<file path="config.mk">
export PLATFORM = ihp-sg13g2
export DESIGN_NAME = ad_capture_ctrl
export DESIGN_NICKNAME = d
export VERILOG_FILES = /design/src/rtl/ad_cap_pkg.sv /design/src/rtl/ad_trig_detect.sv /design/src/rtl/ad_capture_ctrl.sv
export SDC_FILE = /design/constraint.sdc
export NUM_CORES = 1
export LEC_CHECK = 0
export BUFFER_PORTS_ARGS = -buffer_cell sg13g2_buf_2
export CAP_MARGIN = 5
export CORE_ASPECT_RATIO = 0.8
export CORE_MARGIN = 22
export CORE_UTILIZATION = 55
export DETAILED_ROUTE_END_ITERATION = 12
export MAX_ROUTING_LAYER = Metal4
export PLACE_DENSITY = 0.76
export SYNTH_ARGS = -nofsm -noshare
export SYNTH_HDL_FRONTEND = slang
export SYNTH_SLANG_ARGS = --single-unit
</file>
<file path="constraint.sdc">
create_clock -name clk -period 4.8 [get_ports clk]
set_input_delay 0 -clock clk [delete_from_list [all_inputs] [get_ports clk]]
set_output_delay 0 -clock clk [all_outputs]
set_load 0.005 [all_outputs]
</file>
<file path="src/rtl/ad_cap_pkg.sv">
// rtl/ad_cap_pkg.sv - shared state and channel-select encodings for the ADC capture controller
package ad_cap_pkg;

  typedef enum logic [2:0] {
    ST_IDLE      = 3'd0,
    ST_PRE       = 3'd1,
    ST_WAIT_TRIG = 3'd2,
    ST_POST      = 3'd3,
    ST_DONE      = 3'd4
  } cap_state_t;

  typedef enum logic [1:0] {
    CH_SEL_CH1  = 2'd0,
    CH_SEL_CH2  = 2'd1,
    CH_SEL_ILV  = 2'd2,
    CH_SEL_RSVD = 2'd3
  } ch_sel_t;

endpackage

</file>
<file path="src/rtl/ad_trig_detect.sv">
// rtl/ad_trig_detect.sv - threshold crossing detector on consecutive trigger-channel samples
module ad_trig_detect #(
  parameter int DATA_W = 12
) (
  input  logic              clk,
  input  logic              rst_n,
  input  logic              clear,
  input  logic              sample_valid,
  input  logic [DATA_W-1:0] sample,
  input  logic [DATA_W-1:0] level,
  input  logic              rise,
  output logic              hit
);

  logic [DATA_W-1:0] prev_sample;
  logic              prev_valid;

  // Remember the last trigger-channel sample; clear forgets it so the first sample after arm cannot fire.
  always_ff @(posedge clk or negedge rst_n) begin
    if (!rst_n) begin
      prev_sample <= '0;
      prev_valid  <= 1'b0;
    end else if (clear) begin
      prev_valid  <= 1'b0;
    end else if (sample_valid) begin
      prev_sample <= sample;
      prev_valid  <= 1'b1;
    end
  end

  // Unsigned crossing test between the stored and the current sample.
  always_comb begin
    hit = 1'b0;
    if (sample_valid && prev_valid) begin
      if (rise) hit = (prev_sample < level) && (sample >= level);
      else      hit = (prev_sample > level) && (sample <= level);
    end
  end

endmodule

</file>
<file path="src/rtl/ad_capture_ctrl.sv">
// rtl/ad_capture_ctrl.sv - pre/post trigger ADC capture into a circular RAM; FORCE_TRIG_EN adds force_trig
module ad_capture_ctrl
  import ad_cap_pkg::*;
#(
  parameter int DATA_W     = 12,
  parameter int ADDR_W     = 10,
  parameter int POST_DEPTH = 512
) (
  input  logic              clk,
  input  logic              rst_n,
  input  logic [DATA_W-1:0] ad_data_in_1,
  input  logic [DATA_W-1:0] ad_data_in_2,
  input  logic              ad_valid,
  input  logic              arm,
  input  logic              abort,
  input  logic [1:0]        ch_sel,
  input  logic [DATA_W-1:0] trig_level,
  input  logic              trig_rise,
`ifdef FORCE_TRIG_EN
  input  logic              force_trig,
`endif
  output logic              wr_en,
  output logic [ADDR_W-1:0] wr_addr,
  output logic [DATA_W:0]   wr_data,
  output logic              busy,
  output logic              done,
  output logic [ADDR_W-1:0] start_addr
);

  localparam int PRE_DEPTH = (1 << ADDR_W) - POST_DEPTH;
  localparam logic [ADDR_W-1:0] PRE_DEPTH_A = ADDR_W'(PRE_DEPTH);
  localparam logic [ADDR_W-1:0] PRE_LAST    = ADDR_W'(PRE_DEPTH - 1);
  // The triggering sample is the first POST write, so POST itself counts POST_DEPTH-1 more.
  localparam logic [ADDR_W-1:0] POST_LAST   = ADDR_W'((POST_DEPTH > 1) ? POST_DEPTH - 2 : 0);

  cap_state_t        state, state_nxt;
  ch_sel_t           cfg_ch;
  logic [DATA_W-1:0] cfg_level;
  logic              cfg_rise;
  logic [ADDR_W-1:0] ptr;
  logic [ADDR_W-1:0] cnt;
  logic              ilv_ch2;

  logic              capturing, take, arm_ok, sel_ch2, trig_sample_valid;
  logic              det_hit, trig_hit, trig_fire, phase_end;
  logic [DATA_W-1:0] cur_sample;

  assign capturing  = (state == ST_PRE) || (state == ST_WAIT_TRIG) || (state == ST_POST);
  assign take       = capturing && ad_valid && !abort;
  assign arm_ok     = arm && !abort && ((state == ST_IDLE) || (state == ST_DONE));
  assign sel_ch2    = (cfg_ch == CH_SEL_CH2) || ((cfg_ch == CH_SEL_ILV) && ilv_ch2);
  assign cur_sample = sel_ch2 ? ad_data_in_2 : ad_data_in_1;
  // In interleave mode only the ch1 half of the stream feeds the trigger.
  assign trig_sample_valid = take && !((cfg_ch == CH_SEL_ILV) && ilv_ch2);

  ad_trig_detect #(.DATA_W(DATA_W)) u_trig_detect (
    .clk          (clk),
    .rst_n        (rst_n),
    .clear        (arm_ok),
    .sample_valid (trig_sample_valid),
    .sample       (cur_sample),
    .level        (cfg_level),
    .rise         (cfg_rise),
    .hit          (det_hit)
  );

`ifdef FORCE_TRIG_EN
  assign trig_hit = det_hit || (force_trig && take);
`else
  assign trig_hit = det_hit;
`endif

  assign trig_fire = (state == ST_WAIT_TRIG) && trig_hit;
  assign phase_end = ((state == ST_PRE) && (cnt == PRE_LAST)) || trig_fire;

  // State register.
  always_ff @(posedge clk or negedge rst_n) begin
    if (!rst_n) state <= ST_IDLE;
    else        state <= state_nxt;
  end

  // Next-state and status outputs; abort overrides everything including arm.
  always_comb begin
    state_nxt = state;
    busy      = capturing;
    done      = (state == ST_DONE);
    if (abort) begin
      state_nxt = ST_IDLE;
    end else begin
      case (state)
        ST_IDLE, ST_DONE: if (arm) state_nxt = ST_PRE;
        ST_PRE:           if (take && (cnt == PRE_LAST)) state_nxt = ST_WAIT_TRIG;
        ST_WAIT_TRIG:     if (trig_fire) state_nxt = (POST_DEPTH > 1) ? ST_POST : ST_DONE;
        ST_POST:          if (take && (cnt == POST_LAST)) state_nxt = ST_DONE;
        default:          state_nxt = ST_IDLE;
      endcase
    end
  end

  // Capture datapath: config latch at arm, one-cycle registered RAM write, phase counter, start address.
  always_ff @(posedge clk or negedge rst_n) begin
    if (!rst_n) begin
      wr_en      <= 1'b0;
      wr_addr    <= '0;
      wr_data    <= '0;
      start_addr <= '0;
      cfg_ch     <= CH_SEL_CH1;
      cfg_level  <= '0;
      cfg_rise   <= 1'b0;
      ptr        <= '0;
      cnt        <= '0;
      ilv_ch2    <= 1'b0;
    end else begin
      wr_en <= take;
      if (arm_ok) begin
        cfg_ch    <= (ch_sel == CH_SEL_RSVD) ? CH_SEL_CH1 : ch_sel_t'(ch_sel);
        cfg_level <= trig_level;
        cfg_rise  <= trig_rise;
        ptr       <= '0;
        wr_addr   <= '0;
        cnt       <= '0;
        ilv_ch2   <= 1'b0;
      end else if (take) begin
        wr_addr <= ptr;
        wr_data <= {sel_ch2, cur_sample};
        ptr     <= ptr + 1'b1;
        ilv_ch2 <= (cfg_ch == CH_SEL_ILV) && !ilv_ch2;
        cnt     <= phase_end ? '0 : cnt + 1'b1;
        // Oldest retained sample sits PRE_DEPTH slots behind the trigger in the ring.
        if (trig_fire) start_addr <= ptr - PRE_DEPTH_A;
      end
    end
  end

endmodule

</file>
==> results of run 1 <==
metal layers:
metal   vias to the layer above  share of wire (%)  GRT usage, %
Metal3                      121                 41         11.92
Metal4                        0                5.4        0.9539
Metal2                     1842                 54         21.46
Metal5                        -                  0             -
Metal1                     2051                  -             -
sequential cells by signal, summed over array words and instances (netlist names):
signal,flops
wr_addr,10
state,3
ilv_ch2,1
cfg_ch,2
u_trig_detect.prev_valid,1
cfg_rise,1
wr_data,13
u_trig_detect.prev_sample,12
cfg_level,12
ptr,10
start_addr,10
cnt,10
wr_en,1
metrics by stage:
stage	hold slack [ns]	setup WS (ns)	instance area, um2
4_1_cts	0.01271	2.030	10330
3_3_place_gp	0.1599	2.221	9179
3_5_place_dp	0.1647	2.054	9179
2_1_floorplan	0.09557	2.893	8676
5_1_grt	0.01722	1.800	10330
6_report	0.01329	2.007	10330
cell type report:
type / count / area [um2] / share of cell area (%)
inverter: 41 / 225.0 / 2.179
clock inverter: 10 / 54.43 / 0.5271
multi-input combinational: 345 / 3778 / 36.58
clock buffer: 17 / 749.3 / 7.257
sequential: 86 / 4213 / 40.80
timing repair buffer: 134 / 1306 / 12.65
power groups by stage:
stage	logic [mW]	clock network, mW	registers (mW)
after global placement	0.740	0	1.41
after detailed placement	0.763	0	1.42
after floorplan	0.632	0	1.35
after global routing	0.867	0.773	1.43
after CTS	0.791	0.745	1.41
final	0.794	0.738	1.41
final timing paths:
check	slack, ns	cells after the start	endpoint
min in group asynchronous	0.31	2	cnt[7]$_DFFE_PN0P_
worst min register to register	0.30	2	u_trig_detect.prev_valid$_DFFE_PN0P_
worst max register to register	2.01	11	start_addr[8]$_DFFE_PN0P_
worst min-delay path	0.01	3	u_trig_detect.prev_valid$_DFFE_PN0P_
worst max-delay path	2.01	11	start_addr[8]$_DFFE_PN0P_
max in group asynchronous	3.53	6	cfg_level[7]$_DFFE_PN0P_
worst max-delay path: stages, from the launching register on:
cell and delay [ns]:
dfrbpq_1 0.24, nand3b_1 0.33, nand2_2 0.22, mux2_2 0.26
and2_1 0.12, nor4_1 0.21, nor3_2 0.07, a21o_1 0.13
a221oi_1 0.35, buf_1 0.27, buf_1 0.26, mux2_1 0.21
kinds of logic after synthesis:
family / count (synthesis)
DFF: 86
xor gates and xnor gates: 27
AOI/OAI and AO/OA: 97
and+or+nand+nor: 183
buffers and inverters: 74
muxes: 38
cells in the final DEF (no fill, tap or decap), types with 2 or more instances in the layout:
master	n
mux2_1	31
mux2_2	7
buf_16	16
nor2b_1	9
and3_1	9
or2_1	5
dlygate4sd3_1	21
nor2_1	34
nand4_1	8
a21oi_1	18
buf_2	79
nand3_1	19
nor4_2	2
o21ai_1	40
or4_1	2
a22oi_1	20
and2_1	9
buf_1	34
nor4_1	8
nand2b_1	18
nor3_1	8
or2_2	2
inv_1	50
a21o_1	9
or3_2	2
nand3b_1	6
a221oi_1	10
xor2_1	9
dfrbpq_1	86
xnor2_1	18
nand2_1	38
==> impl_metrics.tcl, run 1 <==
set metrics [dict create \
    outcome "complete, but fails checks" \
    violations "fanout limit" \
    drv_fanout 1 \
    die_h_um 156.3 \
    hpwl_mm 13.56 \
    synth_ff_type "dfrbpq_1" \
    ys_ff_latch 86 \
    rows 29 \
    yosysSeqAreaShare_pct 48.56 \
    synth_top_area_share_pct 48.56 \
    hold_viol 0 \
    holdCritPathClass "input port to flop" \
    clk_latency_ns 0.29 \
    yosys.area_share.simple_pct 19.37 \
    syn_area_per_cell_um2 17.18 \
    rsz0062_at_grt "no" \
    drc 0 \
    fin_worst_skew_ns 0.004572 \
    grt_pass1_wl_mm 27.09 \
    h-tree-depth 4 \
    timing.rr.start "cfg_ch[1]$_DFFE_PN0P_" \
    dp_cells 585 \
    dr_total_vias 4014 \
    cp-end-kind "flop" \
    ant_nets 0 \
    tightest_slew_ns 0.3896 \
    ys_top_cells_by_area "dfrbpq_1 49%, mux2_1 6.5%, o21ai_1 4.2%, nand2_1 3.2%, xnor2_1 3.0%" \
    grt_max_degree 17 \
    slew_violations 0 \
    final_cells 633 \
    dieArea_um2 28830 \
    power.leakage_nw 396.7 \
    p_per_area_nw_per_um2 284.6 \
    first_global_vias 4182 \
    muxShareOfSynthArea_pct 8.094 \
    maxSlewHeadroom_pct 84.46 \
    die_x_um 184.4 \
    p_sw_share_pct 26.50 \
    critPathLaunchType "flop" \
    drive_above_1_share_pct 18.01 \
    fin_setup_tns_ns 0 \
    final_util_pct 67.21 \
    coreArea_um2 15360 \
    dr_wl_metal3_mm 7.160 \
    clk_root_buffer_cell "buf_8" \
    taps 0 \
    period_minus_slack_ns 2.793 \
    crit_fanout 8 \
    drt_pass1_iterations 4 \
    synth_comb_area_leader "simple AND/OR/NAND/NOR gates" \
    portBuffers 79 \
    p_seq_share_pct 47.9 \
    syn_nets 549 \
    clkPwrFrac_pct 25.1 \
    wl_per_cell_um 27.54 \
    wl_metal2_mm 9.338 \
    setup_viol 0 \
    gp_congestion 0.6612 \
    post-route-period-util_pct 58.20 \
    arrival_ns 2.97 \
    ys_warn_count 1 \
    synth_common_cells "86 x dfrbpq_1, 40 x inv_1, 40 x o21ai_1" \
    p_sw_mw 0.7788 \
    n_antenna_cell 0 \
    overflow 0 \
    crit_required_ns 4.98 \
    synth_xor_area_share_pct 4.517 \
    synth_compound_area_share_pct 11.56 \
    drt_wl_total_mm 17.43 \
    hold_path_startpoint "arm" \
    area_delta_synth_final_pct 19.01 \
    cts_setup_buffers 0 \
    cts.hold.buffers_added 21 \
    cts_buffers 17 \
    grtUsageTotal_pct 11.49 \
    first_iter_violations 270 \
    synth_most_common_cell "dfrbpq_1" \
    io_pins 80 \
    internal_power_mw 2.159 \
    peakVddDrop_uv 4484 \
    power_mw 2.938 \
    post_cts_resized 0 \
    via_per_inst 6.341 \
    yosysTopAreaCell "dfrbpq_1" \
    fin_nets 669 \
    clk_pin_slew_ns 0.03 \
    combPwrFrac_pct 27.0 \
    initial_core_util_pct 56.47 \
    cts.path.max_buffers 2 \
    syn_area_um2 8676 \
    max_freq_ghz 0.3580 \
    clock_sinks 86 \
    drv_cap 0 \
    cp-startpoint "cfg_ch[1]$_DFFE_PN0P_" \
    cts_tree "built" \
    crit_type "flop to flop" \
    synth_cell_type_count 37 \
    antenna_found_initial 0 \
    fillCellCount 703 \
    wl_metal4_um 934 \
    syn_inst 505 \
]
Note: power is estimated with default switching activity, not from simulation.
==> inputs of run 2 (changes only) <==
Settings changed: CORE_UTILIZATION 55 to 52, PLACE_DENSITY 0.76 to 0.75.
Clock period 4.8 ns to 2.5 ns, I/O delays scaled along.
==> run 2 against run 1 <==
The run still ends with fanout limit unresolved. Core utilization decreased by 3.8 points. Clock skew up 0.0064 ns. Die area up 4.3%. Count of clock-buffer cells in the layout is the same. First-iteration DRC count shrank 6.7%. Via count shrank 0.37%. Power is 92% higher. Non-clock buffer count increased by 4. Critical endpoint unchanged.
==> impl_metrics.tcl, run 2 (same netlist as run 1, synthesis figures left out) <==
set metrics [dict create \
    outcome "complete, but fails checks" \
    violations "fanout limit" \
    wl_per_cell_um 27.62 \
    period_minus_slack_ns 2.311 \
    power_mw 5.636 \
    reg2reg_depth 13 \
    via_per_inst 6.278 \
    gp_congestion 0.6744 \
    crit_fanout 8 \
    cp-end-kind "flop" \
    taps 0 \
    clk_latency_ns 0.30 \
    slew_violations 0 \
    power.leakage_nw 449.8 \
    drt_wl_total_mm 17.59 \
    drc 0 \
    largest_register_ffs 13 \
    tightest_slew_ns 0.2811 \
    fillCellCount 797 \
    grtUsageTotal_pct 10.99 \
    drive_above_1_share_pct 18.05 \
    cts_tree "built" \
    cts.path.max_buffers 2 \
    n_antenna_cell 0 \
    io_pins 80 \
    drv_fanout 1 \
    die_h_um 159.5 \
    final_util_pct 63.42 \
    regMostFlops "wr_data" \
    cp_common_cell "buf_1" \
    fin_worst_skew_ns 0.01100 \
    setup_viol 0 \
    cpPeakStageDelay_ns 0.22 \
    dieArea_um2 30060 \
    antenna_found_initial 0 \
    max_freq_ghz 0.4327 \
    reg.largest.list "wr_data: 13 flops, cfg_level: 12 flops, u_trig_detect.prev_sample: 12 flops" \
    cts_buffers 17 \
    dr_total_vias 3999 \
    final_common_cell "dfrbpq_1" \
    post-route-period-util_pct 92.43 \
    crit_required_ns 2.67 \
    hold_viol 0 \
    clk_pin_slew_ns 0.03 \
    area_delta_synth_final_pct 19.36 \
    portBuffers 79 \
    grt_max_degree 17 \
    hpwl_mm 13.77 \
    first_iter_violations 252 \
    path_cells "buf_1 > nand2b_2 > buf_1 > a21o_1 > and3_1 > o21ai_1 > a221oi_1 > nand3b_1 > a21o_1 > a221oi_1 > buf_1 > buf_2 > mux2_1" \
    overflow 0 \
    dp_cells 589 \
    critPathLaunchType "flop" \
    final_cells 637 \
    grt_pass1_wl_mm 27.48 \
    crit_slowest_cell "buf_1" \
    placed_area_um2 9208 \
    cts_setup_buffers 0 \
    final_cell_mix "86 x dfrbpq_1, 80 x buf_2, 50 x inv_1" \
    clk_root_buffer_cell "buf_8" \
    rows 30 \
    final_area_um2 10360 \
    fin_nets 673 \
    arrival_ns 2.48 \
    multiInputGateArea_um2 3778 \
    first_global_vias 4204 \
    clock_sinks 86 \
    coreArea_um2 16330 \
    crit_type "flop to flop" \
    rsz0062_at_grt "no" \
    p_per_area_nw_per_um2 544.2 \
    hold_path_depth 3 \
    drt_pass1_iterations 4 \
    h-tree-depth 4 \
    holdCritPathClass "input port to flop" \
    initial_core_util_pct 53.13 \
    die_x_um 188.4 \
    layout.area.seq_um2 4213 \
    drv_cap 0 \
    peakVddDrop_uv 17490 \
    ant_nets 0 \
    fin_setup_tns_ns 0 \
    maxSlewHeadroom_pct 88.79 \
]
## run 2: worst paths after layout
kind	slack (ns)	endpoint	start
max in group asynchronous	1.46	u_trig_detect.prev_sample[5]$_DFFE_PN0P_	rst_n
max	0.19	start_addr[8]$_DFFE_PN0P_	cfg_ch[0]$_DFFE_PN0P_
min reg2reg	0.29	u_trig_detect.prev_valid$_DFFE_PN0P_	u_trig_detect.prev_valid$_DFFE_PN0P_
max reg2reg	0.19	start_addr[8]$_DFFE_PN0P_	cfg_ch[0]$_DFFE_PN0P_
min	0.04	u_trig_detect.prev_sample[11]$_DFFE_PN0P_	ad_data_in_2[11]
min in group asynchronous	0.28	state[2]$_DFFE_PN0P_	rst_n
## run 2: metal layers
metal,share of wire (%),GRT usage [%],wire (um)
Metal4,2.9,0.2077,508
Metal2,53,19.69,9381
Metal3,44,12.58,7703
Metal5,0,-,0
## run 2: layout make-up
class                      count  share of cell area, %
clock inverter                10                 0.5256
timing repair buffer         138                  12.91
sequential                    86                  40.68
clock buffer                  17                  7.235
multi-input combinational    345                  36.48
inverter                      41                  2.172
## run 2: repair_timing
action                                  in CTS  in global routing
endpoints found under the setup margin       0                  8
hold buffers                                21                  0
hold endpoints to repair                    19                  0
resized for setup                            0                  1
## run 2: per-stage QoR
step | hold WS (ns) | setup WS (ns)
4_1_cts | 0.02919 | 0.1379
2_1_floorplan | 0.09557 | 0.5930
3_3_place_gp | 0.1618 | 0.2734
5_1_grt | 0.01922 | 0.05206
3_5_place_dp | 0.1639 | 0.1405
6_report | 0.04016 | 0.1892
## run 2: worst max-delay path, delay by kind of cell, from the launching register on
family	cells	cell delay (ns)
flops	1	0.17
simple gates	3	0.39
mux	1	0.18
compound gates	5	0.71
buf+inv	4	0.73
## run 2: report_power, final
group	switching (mW)	internal [mW]
logic	0.784	0.736
clock network	0.454	0.969
registers	0.249	2.44
total	1.49	4.15
==> inputs of run 3 (changes only) <==
Settings changed: BUFFER_PORTS_ARGS -buffer_cell sg13g2_buf_2 to -buffer_cell sg13g2_buf_4.
==> run 3 against run 2 <==
Clock skew shrank 0.0060 ns. The run still ends with fanout limit unresolved. Count of clock-buffer cells in the layout is the same. Register-to-register slack lost 0.03 ns. Sequential cell count is the same. Final area grew 4.2%. Wire length grew 0.43%. Die area is the same. First-iteration DRC count grew 19%.
==> impl_metrics.tcl, run 3 (same netlist as run 1, synthesis figures left out) <==
set metrics [dict create \
    first_global_vias 4136 \
    tightest_slew_ns 0.3246 \
    fillCellCount 774 \
    setup_viol 0 \
    power.leakage_nw 433.7 \
    slew_violations 0 \
    dr_total_vias 4022 \
    drc 0 \
    final_util_pct 66.10 \
    clk_root_buffer_cell "buf_8" \
    max_freq_ghz 0.4274 \
    rsz0062_at_grt "no" \
    first_iter_violations 299 \
    cts_tree "built" \
    violations "fanout limit" \
    drv_fanout 1 \
    grt_pass1_wl_mm 27.97 \
    n_antenna_cell 0 \
    io_pins 80 \
    hold_viol 0 \
    p_per_area_nw_per_um2 530.1 \
    gp_congestion 0.6490 \
    cp-end-kind "flop" \
    final_area_um2 10790 \
    crit_required_ns 2.66 \
    cts.path.max_buffers 2 \
    taps 0 \
    drt_pass1_iterations 4 \
    final_common_cell "dfrbpq_1" \
    die_x_um 188.4 \
    drv_cap 0 \
    hold_path_startpoint "arm" \
    fin_worst_skew_ns 0.004985 \
    dieArea_um2 30060 \
    clock_sinks 86 \
    post-route-period-util_pct 93.59 \
    portBuffers 79 \
    hpwl_mm 13.68 \
    ant_nets 0 \
    arrival_ns 2.50 \
    drive_above_1_share_pct 18.15 \
    drt_wl_total_mm 17.67 \
    largest_register_ffs 13 \
    reg.largest.list "wr_data: 13 flops, cfg_level: 12 flops, u_trig_detect.prev_sample: 12 flops" \
    crit_fanout 8 \
    grtUsageTotal_pct 11.12 \
    period_minus_slack_ns 2.340 \
    fin_nets 675 \
    holdCritPathClass "input port to flop" \
    fin_setup_tns_ns 0 \
    clk_latency_ns 0.29 \
    cts_setup_buffers 0 \
    wl_per_cell_um 27.65 \
    peakVddDrop_uv 6860 \
    h-tree-depth 4 \
    area_delta_synth_final_pct 24.40 \
    grt_max_degree 17 \
    reg2reg_depth 14 \
    rrSetupSlack_ns 0.16 \
    critPathLaunchType "flop" \
    crit_type "flop to flop" \
    overflow 0 \
    outcome "complete, but fails checks" \
    regMostFlops "wr_data" \
    rows 30 \
    clk_pin_slew_ns 0.03 \
    timing.rr.start "cfg_ch[0]$_DFFE_PN0P_" \
    coreArea_um2 16330 \
    via_per_inst 6.294 \
    power_mw 5.722 \
    initial_core_util_pct 53.13 \
    placed_area_um2 9662 \
    antenna_found_initial 0 \
    r2r_end "cnt[4]$_DFFE_PN0P_" \
    maxSlewHeadroom_pct 87.06 \
    hold_path_depth 4 \
    die_h_um 159.5 \
    hold_end "cnt[1]$_DFFE_PN0P_" \
    cts_buffers 17 \
    final_cell_mix "86 x dfrbpq_1, 79 x buf_4, 50 x inv_1" \
]
run 3: changes by cell type in the layout (fill, tap and decap cells not counted):
cell / delta
buf_1: +2
dlygate4sd3_1: -1
buf_4: +79
buf_2: -78
run 3: timing repair:
item,4_1_cts,5_1_grt
resized for setup,0,1
hold buffers,20,0
setup endpoints to repair,0,1
hold endpoints to repair,17,0
run 3: worst max-delay path by stage:
stage,end,cells after the start,startpoint,slack (ns)
2_1_floorplan,cnt[6]$_DFFE_PN0P_,15,cfg_ch[0]$_DFFE_PN0P_,0.59
3_3_place_gp,start_addr[7]$_DFFE_PN0P_,13,cfg_ch[0]$_DFFE_PN0P_,0.27
3_5_place_dp,start_addr[5]$_DFFE_PN0P_,12,cfg_ch[0]$_DFFE_PN0P_,0.18
4_1_cts,cnt[4]$_DFFE_PN0P_,14,cfg_ch[0]$_DFFE_PN0P_,0.17
5_1_grt,start_addr[7]$_DFFE_PN0P_,12,cfg_ch[0]$_DFFE_PN0P_,0.06
6_report,cnt[4]$_DFFE_PN0P_,14,cfg_ch[0]$_DFFE_PN0P_,0.16
run 3: layer usage:
metal	vias up	GRT usage [%]	routed length, um
Metal2	1850	20.79	9802
Metal4	0	0.08902	523
Metal5	-	-	0
Metal3	106	12.16	7343
Metal1	2066	-	-
run 3: final cells by class:
cell class              count  area, um2  area share (%)
inverters                  41      225.0           2.084
multi-input cells         345       3778           35.00
clock inverters            10      54.43          0.5043
clock buffers              17      749.3           6.942
repair buffers            140       1774           16.44
flip-flops and latches     86       4213           39.03
run 3: where the power goes:
group          switching, mW  internal, mW
Combinational          0.791         0.815
Sequential             0.259          2.44
Clock                  0.445         0.968
Total                   1.50          4.23
run 3: worst max-delay path, stage by stage (launching register included):
cell,delay [ns]
dfrbpq_1,0.17
buf_1,0.14
nand2b_2,0.10
buf_1,0.17
nand3_1,0.20
nand2_1,0.13
xnor2_1,0.11
nand4_1,0.20
nor4_1,0.21
and3_1,0.18
a221oi_1,0.11
buf_2,0.16
buf_1,0.13
a22oi_1,0.12
o21ai_1,0.09
run 3: metrics by stage:
| stage | hold slack (ns) | worst slack, ns | cells |
|---|---|---|---|
| after floorplan | 0.09557 | 0.5930 | 505 |
| after global placement | 0.1612 | 0.2710 | 592 |
| after detailed placement | 0.1635 | 0.1779 | 592 |
| after CTS | 0.02966 | 0.1685 | 639 |
| after global routing | 0.03281 | 0.05542 | 639 |
| final | 0.04303 | 0.1603 | 639 |
